--- config.mk ---
export PLATFORM = asap7
export DESIGN_NAME = wb_rr_arbiter
export DESIGN_NICKNAME = d
export VERILOG_FILES = /design/src/rtl/wb_rr_arbiter.sv
export SDC_FILE = /design/constraint.sdc
export NUM_CORES = 1
export LEC_CHECK = 0
export ABC_CLOCK_PERIOD_IN_PS = 270
export BUFFER_PORTS_ARGS = -buffer_cell BUFx4_ASAP7_75t_R
export CAP_MARGIN = 20
export CORE_ASPECT_RATIO = 0.7
export CORE_MARGIN = 1
export CORE_UTILIZATION = 37
export CORNER = TC
export CTS_CLUSTER_DIAMETER = 15
export CTS_CLUSTER_SIZE = 10
export DETAILED_ROUTE_END_ITERATION = 10
export PLACE_DENSITY = 0.89
export SYNTH_ARGS = -nofsm -noshare
export SYNTH_HDL_FRONTEND = slang
export SYNTH_SLANG_ARGS = --single-unit
--- constraint.sdc ---
# times in ps, capacitances in fF
create_clock -name wb_clk_i -period 270 [get_ports wb_clk_i]
set_input_delay 54 -clock wb_clk_i [delete_from_list [all_inputs] [get_ports wb_clk_i]]
set_output_delay 54 -clock wb_clk_i [all_outputs]
set_load 1 [all_outputs]
--- src/rtl/wb_rr_arbiter.sv ---
// Round-robin Wishbone arbiter: N masters share one slave port.
// Grant is held for a whole cyc; a watchdog aborts unacked strobes.
module wb_rr_arbiter #(
  parameter int NUM_MASTERS    = 4,
  parameter int BUS_DATA_WIDTH = 32,
  parameter int BUS_ADDR_WIDTH = 8,
  parameter int BUS_BE_WIDTH   = 4,
  parameter int TIMEOUT_CYCLES = 16
) (
  input  logic                                  wb_clk_i,
  input  logic                                  wb_rst_n_i,
  input  logic [NUM_MASTERS-1:0]                m_cyc_i,
  input  logic [NUM_MASTERS-1:0]                m_stb_i,
  input  logic [NUM_MASTERS-1:0]                m_we_i,
  input  logic [NUM_MASTERS*BUS_BE_WIDTH-1:0]   m_sel_i,
  input  logic [NUM_MASTERS*BUS_ADDR_WIDTH-1:0] m_adr_i,
  input  logic [NUM_MASTERS*BUS_DATA_WIDTH-1:0] m_dat_i,
  output logic [BUS_DATA_WIDTH-1:0]             m_dat_o,
  output logic [NUM_MASTERS-1:0]                m_ack_o,
  output logic [NUM_MASTERS-1:0]                m_err_o,
  output logic                                  s_cyc_o,
  output logic                                  s_stb_o,
  output logic                                  s_we_o,
  output logic [BUS_BE_WIDTH-1:0]               s_sel_o,
  output logic [BUS_ADDR_WIDTH-1:0]             s_adr_o,
  output logic [BUS_DATA_WIDTH-1:0]             s_dat_o,
  input  logic [BUS_DATA_WIDTH-1:0]             s_dat_i,
  input  logic                                  s_ack_i,
  output logic [NUM_MASTERS-1:0]                grant_o,
  output logic                                  busy_o
);

  localparam int IW  = $clog2(NUM_MASTERS);
  localparam int WDW = (TIMEOUT_CYCLES > 0) ?
                       $clog2(TIMEOUT_CYCLES + 1) : 1;
  localparam logic [WDW-1:0] WD_LAST =
    WDW'((TIMEOUT_CYCLES > 0) ? TIMEOUT_CYCLES - 1 : 0);
  localparam logic [IW-1:0] LAST_RST = IW'(NUM_MASTERS - 1);

  typedef enum logic [1:0] {
    IDLE,
    ACTIVE,
    ERR,
    WAIT_DROP
  } state_e;

  state_e                 state_q, state_d;
  logic [NUM_MASTERS-1:0] grant_q, grant_d;
  logic [IW-1:0]          gidx_q, gidx_d;
  logic [IW-1:0]          last_q, last_d;
  logic [WDW-1:0]         wd_q, wd_d;
  logic                   busy_q, busy_d;

  logic                   win_vld;
  logic [IW-1:0]          win_idx;
  logic [IW-1:0]          cand;
  int                     idx;
  logic                   g_cyc;
  logic                   g_stb;
  logic                   active;

  // Rotating priority search starting just after the last owner
  always_comb begin
    win_vld = 1'b0;
    win_idx = '0;
    idx     = 0;
    cand    = '0;
    for (int i = 1; i <= NUM_MASTERS; i++) begin
      idx = int'(last_q) + i;
      if (idx >= NUM_MASTERS) idx = idx - NUM_MASTERS;
      cand = IW'(idx);
      if (!win_vld && m_cyc_i[cand]) begin
        win_vld = 1'b1;
        win_idx = cand;
      end
    end
  end

  assign g_cyc  = m_cyc_i[gidx_q];
  assign g_stb  = m_stb_i[gidx_q];
  assign active = (state_q == ACTIVE);

  assign s_cyc_o = active & g_cyc;
  assign s_stb_o = active & g_stb;
  assign s_we_o  = active & m_we_i[gidx_q];
  assign s_sel_o = active ?
    m_sel_i[int'(gidx_q)*BUS_BE_WIDTH +: BUS_BE_WIDTH] : '0;
  assign s_adr_o = active ?
    m_adr_i[int'(gidx_q)*BUS_ADDR_WIDTH +: BUS_ADDR_WIDTH] : '0;
  assign s_dat_o = active ?
    m_dat_i[int'(gidx_q)*BUS_DATA_WIDTH +: BUS_DATA_WIDTH] : '0;
  assign m_dat_o = active ? s_dat_i : '0;
  assign m_ack_o = active ? (grant_q & {NUM_MASTERS{s_ack_i}}) : '0;
  assign m_err_o = (state_q == ERR) ? grant_q : '0;
  assign grant_o = grant_q;
  assign busy_o  = busy_q;

  always_comb begin
    state_d = state_q;
    grant_d = grant_q;
    gidx_d  = gidx_q;
    last_d  = last_q;
    wd_d    = wd_q;
    unique case (state_q)
      IDLE: begin
        wd_d = '0;
        if (win_vld) begin
          state_d = ACTIVE;
          gidx_d  = win_idx;
          grant_d = NUM_MASTERS'(1) << win_idx;
        end
      end
      ACTIVE: begin
        if (!g_cyc) begin
          state_d = IDLE;
          last_d  = gidx_q;
          grant_d = '0;
          wd_d    = '0;
        end else if (TIMEOUT_CYCLES > 0 && g_stb && !s_ack_i) begin
          if (wd_q == WD_LAST) begin
            state_d = ERR;
            wd_d    = '0;
          end else begin
            wd_d = wd_q + WDW'(1);
          end
        end else begin
          wd_d = '0;
        end
      end
      ERR, WAIT_DROP: begin
        if (!g_cyc) begin
          state_d = IDLE;
          last_d  = gidx_q;
          grant_d = '0;
        end else begin
          state_d = WAIT_DROP;
        end
      end
      default: state_d = IDLE;
    endcase
    busy_d = (state_d != IDLE);
  end

  always_ff @(posedge wb_clk_i or negedge wb_rst_n_i) begin
    if (!wb_rst_n_i) begin
      state_q <= IDLE;
      grant_q <= '0;
      gidx_q  <= '0;
      last_q  <= LAST_RST;
      wd_q    <= '0;
      busy_q  <= 1'b0;
    end else begin
      state_q <= state_d;
      grant_q <= grant_d;
      gidx_q  <= gidx_d;
      last_q  <= last_d;
      wd_q    <= wd_d;
      busy_q  <= busy_d;
    end
  end

endmodule

Yosys cells after proc, flatten, opt, wreduce, memory -nomap -nowiden
Cells that the tools add are included.
- register bits: 16
- output and inout port bits: 92
- bits of input ports: 223
- word-level logic and storage cells: 100
- shift-type cells: 4
- reduce and logical (&&, ||, !) cells: 16
- equal/unequal tests: 6
- magnitude comparators: 9
- bitwise operators: 5
- add/subtract/negate cells: 9
- mux-type cells: 45
- operators with widths (operator ; count):
    variable part select 128 x 8 -> 32 bit ; 1
    2-to-1 mux 32 bit ; 2
    variable part select 32 x 6 -> 8 bit ; 1
    2-to-1 mux 2 bit ; 13
    2-to-1 mux 4 bit ; 5
    variable part select 16 x 5 -> 4 bit ; 1
    < comparator 2 x 3 -> 1 bit (second input constant) ; 5
    2-to-1 mux 5 bit ; 3
    binary-select mux 1 bit (select 2 bit) ; 7
    2-to-1 mux 1 bit ; 11
    one-hot mux 5 bit (2 select lines) ; 1
    greater-or-equal comparator 3 bit (second input constant) ; 3
    2-to-1 mux 8 bit ; 1
    one-hot mux 4 bit (2 select lines) ; 1
    subtractor 2 x 1 -> 2 bit (second input constant) ; 4
    adder 2 x 2 -> 3 bit (second input constant) ; 2
    one-hot mux 2 bit (3 select lines) ; 1
    AND reduction 2 bit ; 3
    adder 5 x 1 -> 5 bit (second input constant) ; 1
    == test 5 x 4 -> 1 bit (second input constant) ; 1
    adder 2 x 3 -> 4 bit (second input constant) ; 1
    AND 4 bit ; 1
    == test 2 bit (second input constant) ; 2
    greater-or-equal comparator 4 x 3 -> 1 bit (second input constant) ; 1
    12 further kinds ; 22

Logic depth before layout (Yosys ltp)
Gate-level depths: netlist of run 1.
- depth in word-level cells: 18
- depth in mapped cells: 7
- depth with buffers taken out: 5

Worst setup path after synthesis of run 1
No wires, ideal clock.
- path kind: flip-flop to output port
- from: register gidx_q[1]
- to: output s_dat_o[22]
- cell stages (with the launch flop): 8
- path buffers: 4
- setup slack: -19.5 ps
- arrival time: 235.5 ps
- cell sequence: DFFASRHQNx1 -> BUFx6f -> BUFx12f -> BUFx2 -> BUFx2 -> AND2x2 -> AO21x1 -> OA211x2
- longest elaborated chain between the ends: 2
- RTL lines (element ; line ; RTL):
    start: declaration ; 49 ; logic [IW-1:0] gidx_q, gidx_d;
    start signal: assignment ; 155 ; gidx_q <= gidx_d;
    variable part select 128 x 8 -> 32 bit ; 91 ; m_dat_i[int'(gidx_q)*BUS_DATA_WIDTH +: BUS_DATA_WIDTH] : '0;
    2-to-1 mux 32 bit ; 90 ; assign s_dat_o = active ?
    end: declaration ; 26 ; output logic [BUS_DATA_WIDTH-1:0] s_dat_o,
No other way between the ends.

Final worst setup path of run 1
- from: register gidx_q[1]
- to: output s_adr_o[4]
- longest elaborated chain between the ends: 2
- RTL lines (element ; line ; RTL):
    variable part select 32 x 6 -> 8 bit ; 89 ; m_adr_i[int'(gidx_q)*BUS_ADDR_WIDTH +: BUS_ADDR_WIDTH] : '0;
    2-to-1 mux 8 bit ; 88 ; assign s_adr_o = active ?
    end: declaration ; 25 ; output logic [BUS_ADDR_WIDTH-1:0] s_adr_o,
No other way between the ends.

==> results by group, run 1 <==
Detailed routing
  • Wire length per cell: between 2 and 3 um
  • DRT Wirelength: around 2200 um
  • Antenna viol nets, final: 0
  • DRC viols: 0
  • Routed vias: around 6300
  • 1st-iter DRT viols: 109
  • Via density: 7.10
  • First-pass detailed-route iteration total: 4

Timing
  • Endpoints failing hold: 0
  • Final setup viols: around 100
  • Peak Freq: about 2800 MHz
  • Fin crit share: 132%
  • Slew Viols, Final: 0
  • Final worst setup slack: -87.0 ps
  • RSZ-0062 raised after global routing: yes
  • Max-slew headroom: a little under three quarters
  • Final min period: ~360 ps
  • Tightest Pin Transition: between 90 and 100 ps
  • Layout Skew: between 2 and 3 ps

Yosys
  • Mean Syn Cell Area: ~0.10 um2
  • Compound-Gate Fraction of Synth Area: around 38%
  • Gate Count Post-Synth: about 460
  • Seq cells post-synth: 16
  • Post-synthesis cell type count: 27
  • Largest family of logic cells by synthesized area: simple AND/OR/NAND/NOR gates
  • Post-synthesis xor/xnor area fraction: 0%
  • Adder-Cell Fraction of Synth Area: 0%
  • Yosys warns: 1
  • Synth Cell Area: about 47 um2
  • Main flop type after synthesis: DFFASRHQNx1
  • Post-synthesis sequential area ratio: 13.0%
  • Simple-Gate Fraction of Synth Area: approximately two fifths
  • Ys async rst share: 100%

Global route
  • GRT Residual Overflow: 0
  • All-Layer GR Usage: between 10 and 15%
  • Vias in the first global route: ~6000
  • Pin count of the biggest net entering global routing: 36
  • First-pass GRT wire length: 3220 um

Clock tree
  • Htree depth: 1
  • Root Driver: BUFx4
  • Clock sink count: 16
  • TritonCTS clock tree: done
  • Clk buf depth: 2
  • Clock-pin slew on the worst setup and hold paths: 21 ps
  • Clock latency on the worst-skew pair: between 50 and 60 ps
  • Hold bufs inserted after CTS: 0
  • Clock buffer count from CTS: 3

Floorplan
  • Row count: 34
  • Ports: roughly 320
  • Die width: roughly 15 um
  • Initial Util: about two fifths
  • Die Span Y: ~11 um
  • Core area: ~120 um2
  • Die area: around 180 um2

Layout
  • Area of the multi-input gates: approximately 37 um2
  • Register Area: between 6 and 7 um2
  • P&R area growth vs syn: 96.6%
  • Final Instance Area: 92.0 um2
  • Share of layout cells above drive strength 1: about three quarters
  • Fill count: 612
  • Nets: between 1000 and 1500
  • Final core utilization: between 70 and 80%
  • Non-filler cells, final: approximately 890
  • Ant. Diodes: 0

Critical path
  • CP Class: flip-flop to primary output
  • Critical path arrival: 303 ps
  • Worst EP required: roughly 220 ps
  • Critical path launch point type: flip-flop
  • Crit-path max cell delay: ~67 ps
  • CP endpoint kind: primary output
  • Crit path cell chain: BUFx6f > BUFx12f > AND2x2 > AO21x1 > OR2x2 > OA211x2 > BUFx4
  • Critical path peak fanout: 12
  • Slowest cell on crit path: DFFASRHQNx1
  • Worst Path Buf+Inv: 3
  • Crit path max-delay family: buffers and inverters

Placed design
  • Placed cell area: slightly above 80 um2
  • Place WS: -40.3 ps
  • Placed Cells: between 800 and 900
  • PortBufs: roughly 310
  • HPWL Detailed: around 1600 um
  • Placer Congestion: 0.608

Outcome
  • Status: finished with violations
  • Failing checks: negative setup slack

Power and ir drop
  • PD cells: 22000 mW/mm2
  • Leakage: 99.4 nW
  • Peak VDD IR: around 6.3 mV
  • Pwr Total: 0.00203 W

Flow run
  • Max-Cap Viols: 0

Min path
  • Hold crit path type: primary input to async pin
## cell families after synthesis
family,Yosys count
other,1
flip-flops,16
AND/OR/NAND/NOR,212
buffers and inverters,65
AO/OA/AOI/OAI,169
## where the power goes
group          internal (W)  switching, W
Combinational       0.00117      0.000697
Sequential        0.0000893     0.0000161
Clock             0.0000324     0.0000235
## cell usage in the layout, fill, tap and decap left out, types with 4 or more instances in the layout
cell type,n
BUFx4,248
OA211x2,49
OR3x1,6
INVx1,18
AND3x1,39
BUFx6f,54
BUFx4f,41
DFFASRHQNx1,16
BUFx12f,15
NAND2x1,4
OA21x2,5
OR2x2,48
AO21x1,95
AO32x1,4
TIEHIx1,16
OA31x2,5
AND2x4,7
AND2x2,88
BUFx3,31
NOR2x1,9
## repair_timing
action	CTS	global route
endpoints found under the setup margin	96	102
pin swaps	29	24
cloned	15	3
setup buffers	18	6
resized for setup	153	58
## final cells by class
type / count / area share [%]
timing repair buffer: 386 / 48.2
tie: 16 / 0.761
multi-input combinational: 381 / 40.6
sequential: 16 / 6.59
clock buffer: 4 / 0.523
tap: 68 / 2.16
inverter: 22 / 1.22
## path summary, 6_finish.rpt
path                            slack (ps)  depth (start not counted)       start         end
worst min register to register          58                          1     wd_q[4]     wd_q[4]
worst max-delay path                   -87                          7   gidx_q[1]  s_adr_o[4]
worst max register to register         -60                          9   gidx_q[1]     wd_q[1]
worst min-delay path                     2                          1  wb_rst_n_i  grant_o[3]
max in group asynchronous              231                          1  wb_rst_n_i   last_q[1]
min in group wb_clk_i                   58                          1     wd_q[4]     wd_q[4]
## flip-flops by register name, indices dropped and copies added (netlist names)
| signal | cells |
|---|---|
| busy_o | 1 |
| state_q | 2 |
| gidx_q | 2 |
| grant_o | 4 |
| last_q | 2 |
| wd_q | 5 |
## cell usage after synthesis, types with 3 or more instances
master       instances  area, um2
AND2x2              95       8.31
AO21x1              95       8.31
OA211x2             49       5.72
OR2x2               48       4.20
AND3x1              42       3.67
BUFx2               41       2.99
INVx1               22      0.962
DFFASRHQNx1         16       6.07
NOR2x1              10      0.875
NAND2x1              7      0.612
OR3x1                7      0.612
OA21x2               5      0.510
OA31x2               5       1.09
AO32x1               4      0.467
AOI21x1              3      0.350
## worst register-to-register path, stage by stage (launching register included)
cell,delay [ps]
DFFASRHQNx1,65
BUFx3,29
BUFx6f,23
BUFx12f,20
NAND2x2,9
OA211x2,37
BUFx3,22
OR3x2,47
OR3x1,43
AOI22x1,17
## per-stage QoR
stage / setup TNS [ps] / hold slack (ps)
after floorplan: -125 / 27.3
after global placement: -1573 / 56.2
after detailed placement: -1774 / 58.1
after CTS: -4845 / 2.45
after global routing: -5913 / 1.54
final: -5190 / 1.90
## layer usage
metal	wire (um)	vias up	global-route usage [%]
M7	0	-	0
M4	329	221	6.02
M2	683	3123	29.3
M1	-	2325	-
M6	0	0	0
M5	202	0	7.74
M3	1020	670	26.9
Power figures use the tool's default switching activity.
==> run 2, diff against run 1 <==
Settings changed: ABC_AREA set to 1, CORE_UTILIZATION 37 to 38, PLACE_DENSITY 0.89 to 0.9.
==> run 2 against run 1 <==
  * The run still ends with negative setup slack unresolved
  * Non-clock buffer count stayed put
  * Flip-flop and latch count stayed put
  * Synthesized area is 5.6% higher
  * Total power is 13% higher
  * Critical path type unchanged
  * Critical endpoint is now s_we_o
  * Highest routed layer unchanged
==> results by group, run 2 <==
Outcome
  • Status: finished with violations (unchanged)
  • Failing checks: negative setup slack (unchanged)

Detailed routing
  • Routed vias: 6117 (was 6339)
  • First-pass detailed-route iteration total: 4 (unchanged)
  • Wire length per cell: 2.27 um (was 2.51 um)
  • Via density: 6.83 (was 7.10)
  • Antenna viol nets, final: 0 (unchanged)
  • DRC viols: 0 (unchanged)
  • DRT Wirelength: 2030 um (was 2240 um)
  • 1st-iter DRT viols: 109 (unchanged)

Clock tree
  • Clk buf depth: 2 (unchanged)
  • Clock sink count: 16 (unchanged)
  • Hold bufs inserted after CTS: 0 (unchanged)
  • Clock buffer count from CTS: 3 (unchanged)
  • Clock-pin slew on the worst setup and hold paths: 21 ps (about the same)
  • Clock latency on the worst-skew pair: 52 ps (was 51 ps)
  • Htree depth: 1 (unchanged)
  • Root Driver: BUFx4 (unchanged)
  • TritonCTS clock tree: done (unchanged)

Layout
  • Area of the multi-input gates: 38.8 um2 (was 37.3 um2)
  • Most frequent cells in the layout: BUFx4 (260), OA21x2 (227), BUFx6f (43) (was BUFx4 (248), AO21x1 (95), AND2x2 (88))
  • Ant. Diodes: 0 (unchanged)
  • Nets: 1050 (was 1049)
  • Max reg flops: 5 (unchanged)
  • Commonest non-fill, non-tap cell in the layout: BUFx4 (unchanged)
  • P&R area growth vs syn: 87.2% (was 96.6%)
  • Share of layout cells above drive strength 1: 80.1% (was 73.5%)
  • Register Area: 6.07 um2 (unchanged)
  • Fill count: 641 (was 612)
  • Final Instance Area: 92.5 um2 (was 92.0 um2)
  • Top reg by flops: wd_q (unchanged)

Critical path
  • Worst EP required: 216 ps (about the same)
  • Critical path launch point type: flip-flop (unchanged)
  • Critical path arrival: 275 ps (was 303 ps)
  • Critical path peak fanout: 31 (was 12)
  • CP endpoint kind: primary output (unchanged)
  • CP Class: flip-flop to primary output (unchanged)

Yosys
  • Synth top area share: 46.9% (was 17.8%)
  • Post-synthesis cell type count: 26 (was 27)
  • Most frequent cells after synthesis: OA21x2 (227), BUFx2 (42), AND3x1 (41), INVx1 (23), NAND2x1 (22) (was AND2x2 (95), AO21x1 (95), OA211x2 (49), OR2x2 (48), AND3x1 (42))
  • Main flop type after synthesis: DFFASRHQNx1 (unchanged)
  • Top cells by area, synth: OA21x2 (47%), DFFASRHQNx1 (12%), AND3x1 (7.3%) (was AND2x2 (18%), AO21x1 (18%), DFFASRHQNx1 (13%))
  • Post-synthesis sequential area ratio: 12.3% (was 13.0%)
  • Count leader, synth: OA21x2
  • Synth Cell Area: 49.4 um2 (was 46.8 um2)
  • Synth area leader: OA21x2 (was AND2x2)
  • Ys async rst share: 100% (unchanged)
  • Yosys warns: 1 (unchanged)
  • Mean Syn Cell Area: 0.106 um2 (was 0.101 um2)
  • Seq cells post-synth: 16 (unchanged)
  • Gate Count Post-Synth: 465 (was 463)

Timing
  • Tightest Pin Transition: 74.7 ps (was 92.9 ps)
  • Slew Viols, Final: 0 (unchanged)
  • Final setup viols: 102 (was 101)
  • Final min period: 329 ps (was 357 ps)
  • Final worst setup slack: -59.4 ps (was -87.0 ps)
  • RSZ-0062 raised after global routing: yes (unchanged)
  • Layout Skew: 2.93 ps (was 2.69 ps)
  • Fin crit share: 122% (was 132%)
  • Endpoints failing hold: 0 (unchanged)
  • Peak Freq: 3040 MHz (was 2800 MHz)
  • Max-slew headroom: 76.6% (was 71.0%)

Global route
  • Vias in the first global route: 6155 (was 6079)
  • Pin count of the biggest net entering global routing: 36 (unchanged)
  • All-Layer GR Usage: 13.0% (was 14.2%)
  • First-pass GRT wire length: 3050 um (was 3220 um)
  • GRT Residual Overflow: 0 (unchanged)

Floorplan
  • Ports: 315 (unchanged)
  • Row count: 35 (was 34)
  • Die Span Y: 11.5 um (was 11.4 um)
  • Die width: 15.6 um (was 15.4 um)
  • Die area: 180 um2 (was 176 um2)
  • Initial Util: 38.6% (was 38.1%)
  • Core area: 128 um2 (was 123 um2)

Placed design
  • Placer Congestion: 0.624 (was 0.608)
  • HPWL Detailed: 1590 um (was 1650 um)
  • Placed cell area: 85.8 um2 (was 81.3 um2)
  • PortBufs: 314 (unchanged)

Min path
  • Hold crit path type: primary input to async pin (unchanged)

Power and ir drop
  • Peak VDD IR: 5.85 mV (was 6.32 mV)
  • Leakage: 97.6 nW (was 99.4 nW)
  • Pwr Total: 0.00229 W (was 0.00203 W)
  • PD cells: 24800 mW/mm2 (was 22000 mW/mm2)

Flow run
  • Max-Cap Viols: 0 (unchanged)
run 2: layout make-up:
| cell class | instances | share of cell area (%) |
|---|---|---|
| clock buffers | 4 | 0.520 |
| tie cells | 16 | 0.757 |
| inverters | 31 | 1.80 |
| repair buffers | 386 | 46.2 |
| flip-flops and latches | 16 | 6.56 |
| well taps | 70 | 2.21 |
| multi-input cells | 373 | 42.0 |
run 2: per-stage QoR:
stage / utilization, % / cells / setup slack [ps] / setup TNS [ps] / hold slack, ps
after global routing: 72.2 / 896 / -66.4 / -3952 / 2.34
after detailed placement: 67.0 / 864 / -17.2 / -474 / 62.9
final: 72.2 / 896 / -59.4 / -3271 / 3.13
after floorplan: - / 480 / -7.38 / -21.1 / 27.3
after CTS: 71.1 / 887 / -58.1 / -3194 / 4.28
after global placement: 67.0 / 864 / -12.6 / -292 / 62.7
run 2: metal layers:
layer  up-vias  wire (um)  global-route usage [%]
M1        2330          -                       -
M2        3045        636                    26.5
M3         556        901                    24.8
M4         186        320                    6.42
M5           0        173                    6.40
M6           0          0                       0
M7           -          0                       0
run 2: critical path, stage by stage, from the launching register on:
cell	delay, ps
DFFASRHQNx1	67
BUFx3	31
BUFx12f	25
OA21x2	28
OA21x2	18
OA21x2	23
BUFx4	25
run 2: path summary, 6_finish.rpt:
path	start	end	slack (ps)	cells past startpoint
max	gidx_q[0]	s_we_o	-59	6
min	wb_rst_n_i	grant_o[0]	3	1
max reg2reg	gidx_q[0]	grant_o[0]	-15	11
min reg2reg	wd_q[2]	wd_q[2]	66	1
max in group asynchronous	wb_rst_n_i	last_q[0]	234	1
min in group wb_clk_i	s_ack_i	wd_q[3]	64	5
run 2: cells by family (layout without fill, tap and decap cells):
family	count (synthesis)	count (layout)	share of synthesized area [%]
XOR/XNOR	4	4	1.33
AND/OR/NAND/NOR	109	109	21.9
flip-flops	16	16	12.3
buffers and inverters	75	421	10.0
AO/OA/AOI/OAI	260	260	54.4
other	1	16	0.0885
run 2: timing repair:
| action | 4_1_cts | 5_1_grt |
|---|---|---|
| setup endpoints to repair | 97 | 103 |
| cloned | 9 | 1 |
| pin swaps | 20 | 18 |
| setup buffers | 12 | 13 |
| resized for setup | 104 | 32 |
run 2: where the power goes:
group	internal [W]	total, W	switching, W
sequential	0.0000863	0.000104	0.0000173
combinational	0.00128	0.00213	0.000851
clock	0.0000324	0.0000562	0.0000238
==> run 3, diff against run 2 <==
Settings changed: ABC_CLOCK_PERIOD_IN_PS 270 to 400, CORE_UTILIZATION 38 to 45, PLACE_DENSITY 0.9 to 0.95.
Clock period 270 ps to 400 ps, I/O delays scaled along.
==> run 3 against run 2 <==
  * The run now ends clean
  * Largest power group unchanged
  * Cell area decreased by 11%
  * Non-clock buffer count decreased by 59
  * Register-to-register slack improved by 110 ps
  * Sequential power decreased by 30%
  * Clock-buffer cell count decreased by 1
  * Critical path depth unchanged
==> results by group, run 3 (synthesized netlist as in run 2, its figures left out) <==
Floorplan
  • Core area: 108 um2 (was 128 um2)
  • Die Span Y: 10.8 um (was 11.5 um)
  • Initial Util: 45.9% (was 38.6%)
  • Row count: 32 (was 35)
  • Die area: 156 um2 (was 180 um2)
  • Ports: 315 (unchanged)
  • Die width: 14.5 um (was 15.6 um)

Clock tree
  • Htree depth: 1 (unchanged)
  • Clock-pin slew on the worst setup and hold paths: 19 ps (was 21 ps)
  • Clock buffer count from CTS: 3 (unchanged)
  • Clock latency on the worst-skew pair: 50 ps (was 52 ps)
  • Clock sink count: 16 (unchanged)
  • Hold bufs inserted after CTS: 0 (unchanged)
  • Clk buf depth: 2 (unchanged)
  • TritonCTS clock tree: done (unchanged)
  • Root Driver: BUFx4 (unchanged)

Critical path
  • R2R setup slack: 91 ps (was -15 ps)
  • Worst Setup SP: gidx_q[0] (unchanged)
  • Crit path capture: s_dat_o[1] (was s_we_o)
  • Worst EP required: 320 ps (was 216 ps)
  • CP Class: flip-flop to primary output (unchanged)
  • CP endpoint kind: primary output (unchanged)
  • Cell count of the worst reg-to-reg path: 11 (unchanged)
  • Worst r2r dst: grant_o[0] (unchanged)
  • Critical path peak fanout: 66 (was 31)
  • Critical path arrival: 314 ps (was 275 ps)
  • Worst R2R Start: last_q[0] (was gidx_q[0])
  • Critical path launch point type: flip-flop (unchanged)

Detailed routing
  • M4 wire length: 320 um (unchanged)
  • First-pass detailed-route iteration total: 3 (was 4)
  • Routed vias: 5707 (was 6117)
  • Antenna viol nets, final: 0 (unchanged)
  • M3 WL post-DR: 787 um (was 901 um)
  • DRT Wirelength: 1920 um (was 2030 um)
  • 1st-iter DRT viols: 117 (was 109)
  • DRC viols: 0 (unchanged)
  • Via density: 6.88 (was 6.83)
  • M2 wire length: 551 um (was 636 um)
  • Wire length per cell: 2.32 um (was 2.27 um)

Layout
  • Final Instance Area: 82.4 um2 (was 92.5 um2)
  • Ant. Diodes: 0 (unchanged)
  • Top reg by flops: wd_q (unchanged)
  • Nets: 991 (was 1050)
  • Fill count: 596 (was 641)
  • Max reg flops: 5 (unchanged)
  • P&R area growth vs syn: 66.7% (was 87.2%)
  • Final core utilization: 76.4% (was 72.2%)
  • Most frequent cells in the layout: BUFx4 (318), OA21x2 (227), AND3x1 (41) (was BUFx4 (260), OA21x2 (227), BUFx6f (43))
  • Share of layout cells above drive strength 1: 77.7% (was 80.1%)
  • Commonest non-fill, non-tap cell in the layout: BUFx4 (unchanged)

Timing
  • Final min period: between 300 and 400 ps
  • Layout Skew: 2.65 ps (was 2.93 ps)
  • Endpoints failing hold: 0 (unchanged)
  • Fin crit share: a little over nine tenths
  • Final setup viols: 0 (was 102)
  • Setup tns final: 0 ps (was -3271 ps)
  • Slew Viols, Final: 0 (unchanged)
  • Tightest Pin Transition: 127 ps (was 74.7 ps)
  • Peak Freq: between 2000 and 3000 MHz
  • RSZ-0062 raised after global routing: no (was yes)
  • Max-slew headroom: 60.4% (was 76.6%)

Flow run
  • Max-Cap Viols: 0 (unchanged)

Power and ir drop
  • Peak VDD IR: 4.39 mV (was 5.85 mV)
  • Clock power share: 2.1% (was 2.5%)
  • Gate power share: 92.2% (was 93.0%)
  • Internal cell power: 0.000756 W (was 0.00140 W)
  • Switch Pwr: 0.000532 W (was 0.000892 W)
  • Switching portion of total power: 41.3% (was 38.9%)
  • Leakage: 81.2 nW (was 97.6 nW)
  • PD cells: 15600 mW/mm2 (was 24800 mW/mm2)
  • Sequential Power Share: 5.7% (was 4.5%)

Global route
  • All-Layer GR Usage: 14.7% (was 13.0%)
  • Vias in the first global route: 5726 (was 6155)
  • Pin count of the biggest net entering global routing: 67 (was 36)
  • GRT Residual Overflow: 0 (unchanged)
  • First-pass GRT wire length: 2900 um (was 3050 um)

Outcome
  • Status: finished clean (was finished with violations)

Placed design
  • Placer Congestion: 0.596 (was 0.624)
  • Placed cell area: 81.8 um2 (was 85.8 um2)
  • PortBufs: 314 (unchanged)
  • HPWL Detailed: 1650 um (was 1590 um)

Min path
  • Hold crit path type: primary input to async pin (unchanged)
## run 3: cell count changes in the layout (fill, tap and decap cells not counted), moves of 3 or more
cell	previous run	this run
NAND2x2	14	11
BUFx3	37	8
BUFx6f	43	2
BUFx12f	4	0
BUFx4	260	318
NAND2x1	19	22
BUFx4f	41	0
## run 3: worst min path at each step
| stage | slack (ps) | cells past startpoint | endpoint |
|---|---|---|---|
| 3_3_place_gp | 64 | 1 | wd_q[2] |
| 5_1_grt | 31 | 1 | wd_q[3] |
| 2_1_floorplan | 53 | 0 | last_q[0] |
| 6_report | 31 | 1 | wd_q[1] |
| 3_5_place_dp | 67 | 1 | wd_q[2] |
| 4_1_cts | 31 | 1 | busy_o |
## run 3: power groups by stage
stage	Sequential (W)	Clock, W	Combinational, W
global placement	0.0000729	0	0.00116
global route	0.0000744	0.0000286	0.00123
floorplan	0.0000718	0	0.000860
finish	0.0000732	0.0000273	0.00119
CTS	0.0000725	0.0000277	0.00118
detailed placement	0.0000735	0	0.00118
## run 3: cell type report
type / count / area, um2 / area share (%)
flip-flops and latches: 16 / 6.07 / 7.36
well taps: 64 / 1.87 / 2.27
clock buffers: 3 / 0.306 / 0.372
repair buffers: 327 / 33.5 / 40.7
tie cells: 16 / 0.700 / 0.849
inverters: 31 / 1.53 / 1.86
multi-input cells: 373 / 38.4 / 46.6
## run 3: through the flow
| stage | hold WS (ps) | worst slack [ps] | std cells | total power (W) |
|---|---|---|---|---|
| finish | 30.6 | 6.22 | 830 | 0.00129 |
| global route | 31.2 | 0.0676 | 830 | 0.00134 |
| CTS | 31.5 | 4.86 | 828 | 0.00128 |
| detailed placement | 66.6 | 50.9 | 825 | 0.00125 |
| global placement | 64.4 | 53.1 | 825 | 0.00123 |
| floorplan | 53.3 | 103 | 480 | 0.000932 |
## run 3: layer usage
layer	GRT usage (%)	vias to the layer above
M1	-	2211
M2	26.0	2789
M3	25.9	493
M4	11.0	208
M5	10.4	2
M6	0.485	4
M7	0	-
## run 3: repair_timing
item	CTS	global route
resized for setup	0	4
setup buffers	0	1
setup endpoints to repair	0	33
## run 3: critical path: stages (launching register included)
cell and delay (ps):
DFFASRHQNx1 75, BUFx10 37, BUFx10 36, OA21x2 34, OA21x2 18, OA21x2 25, BUFx4 26
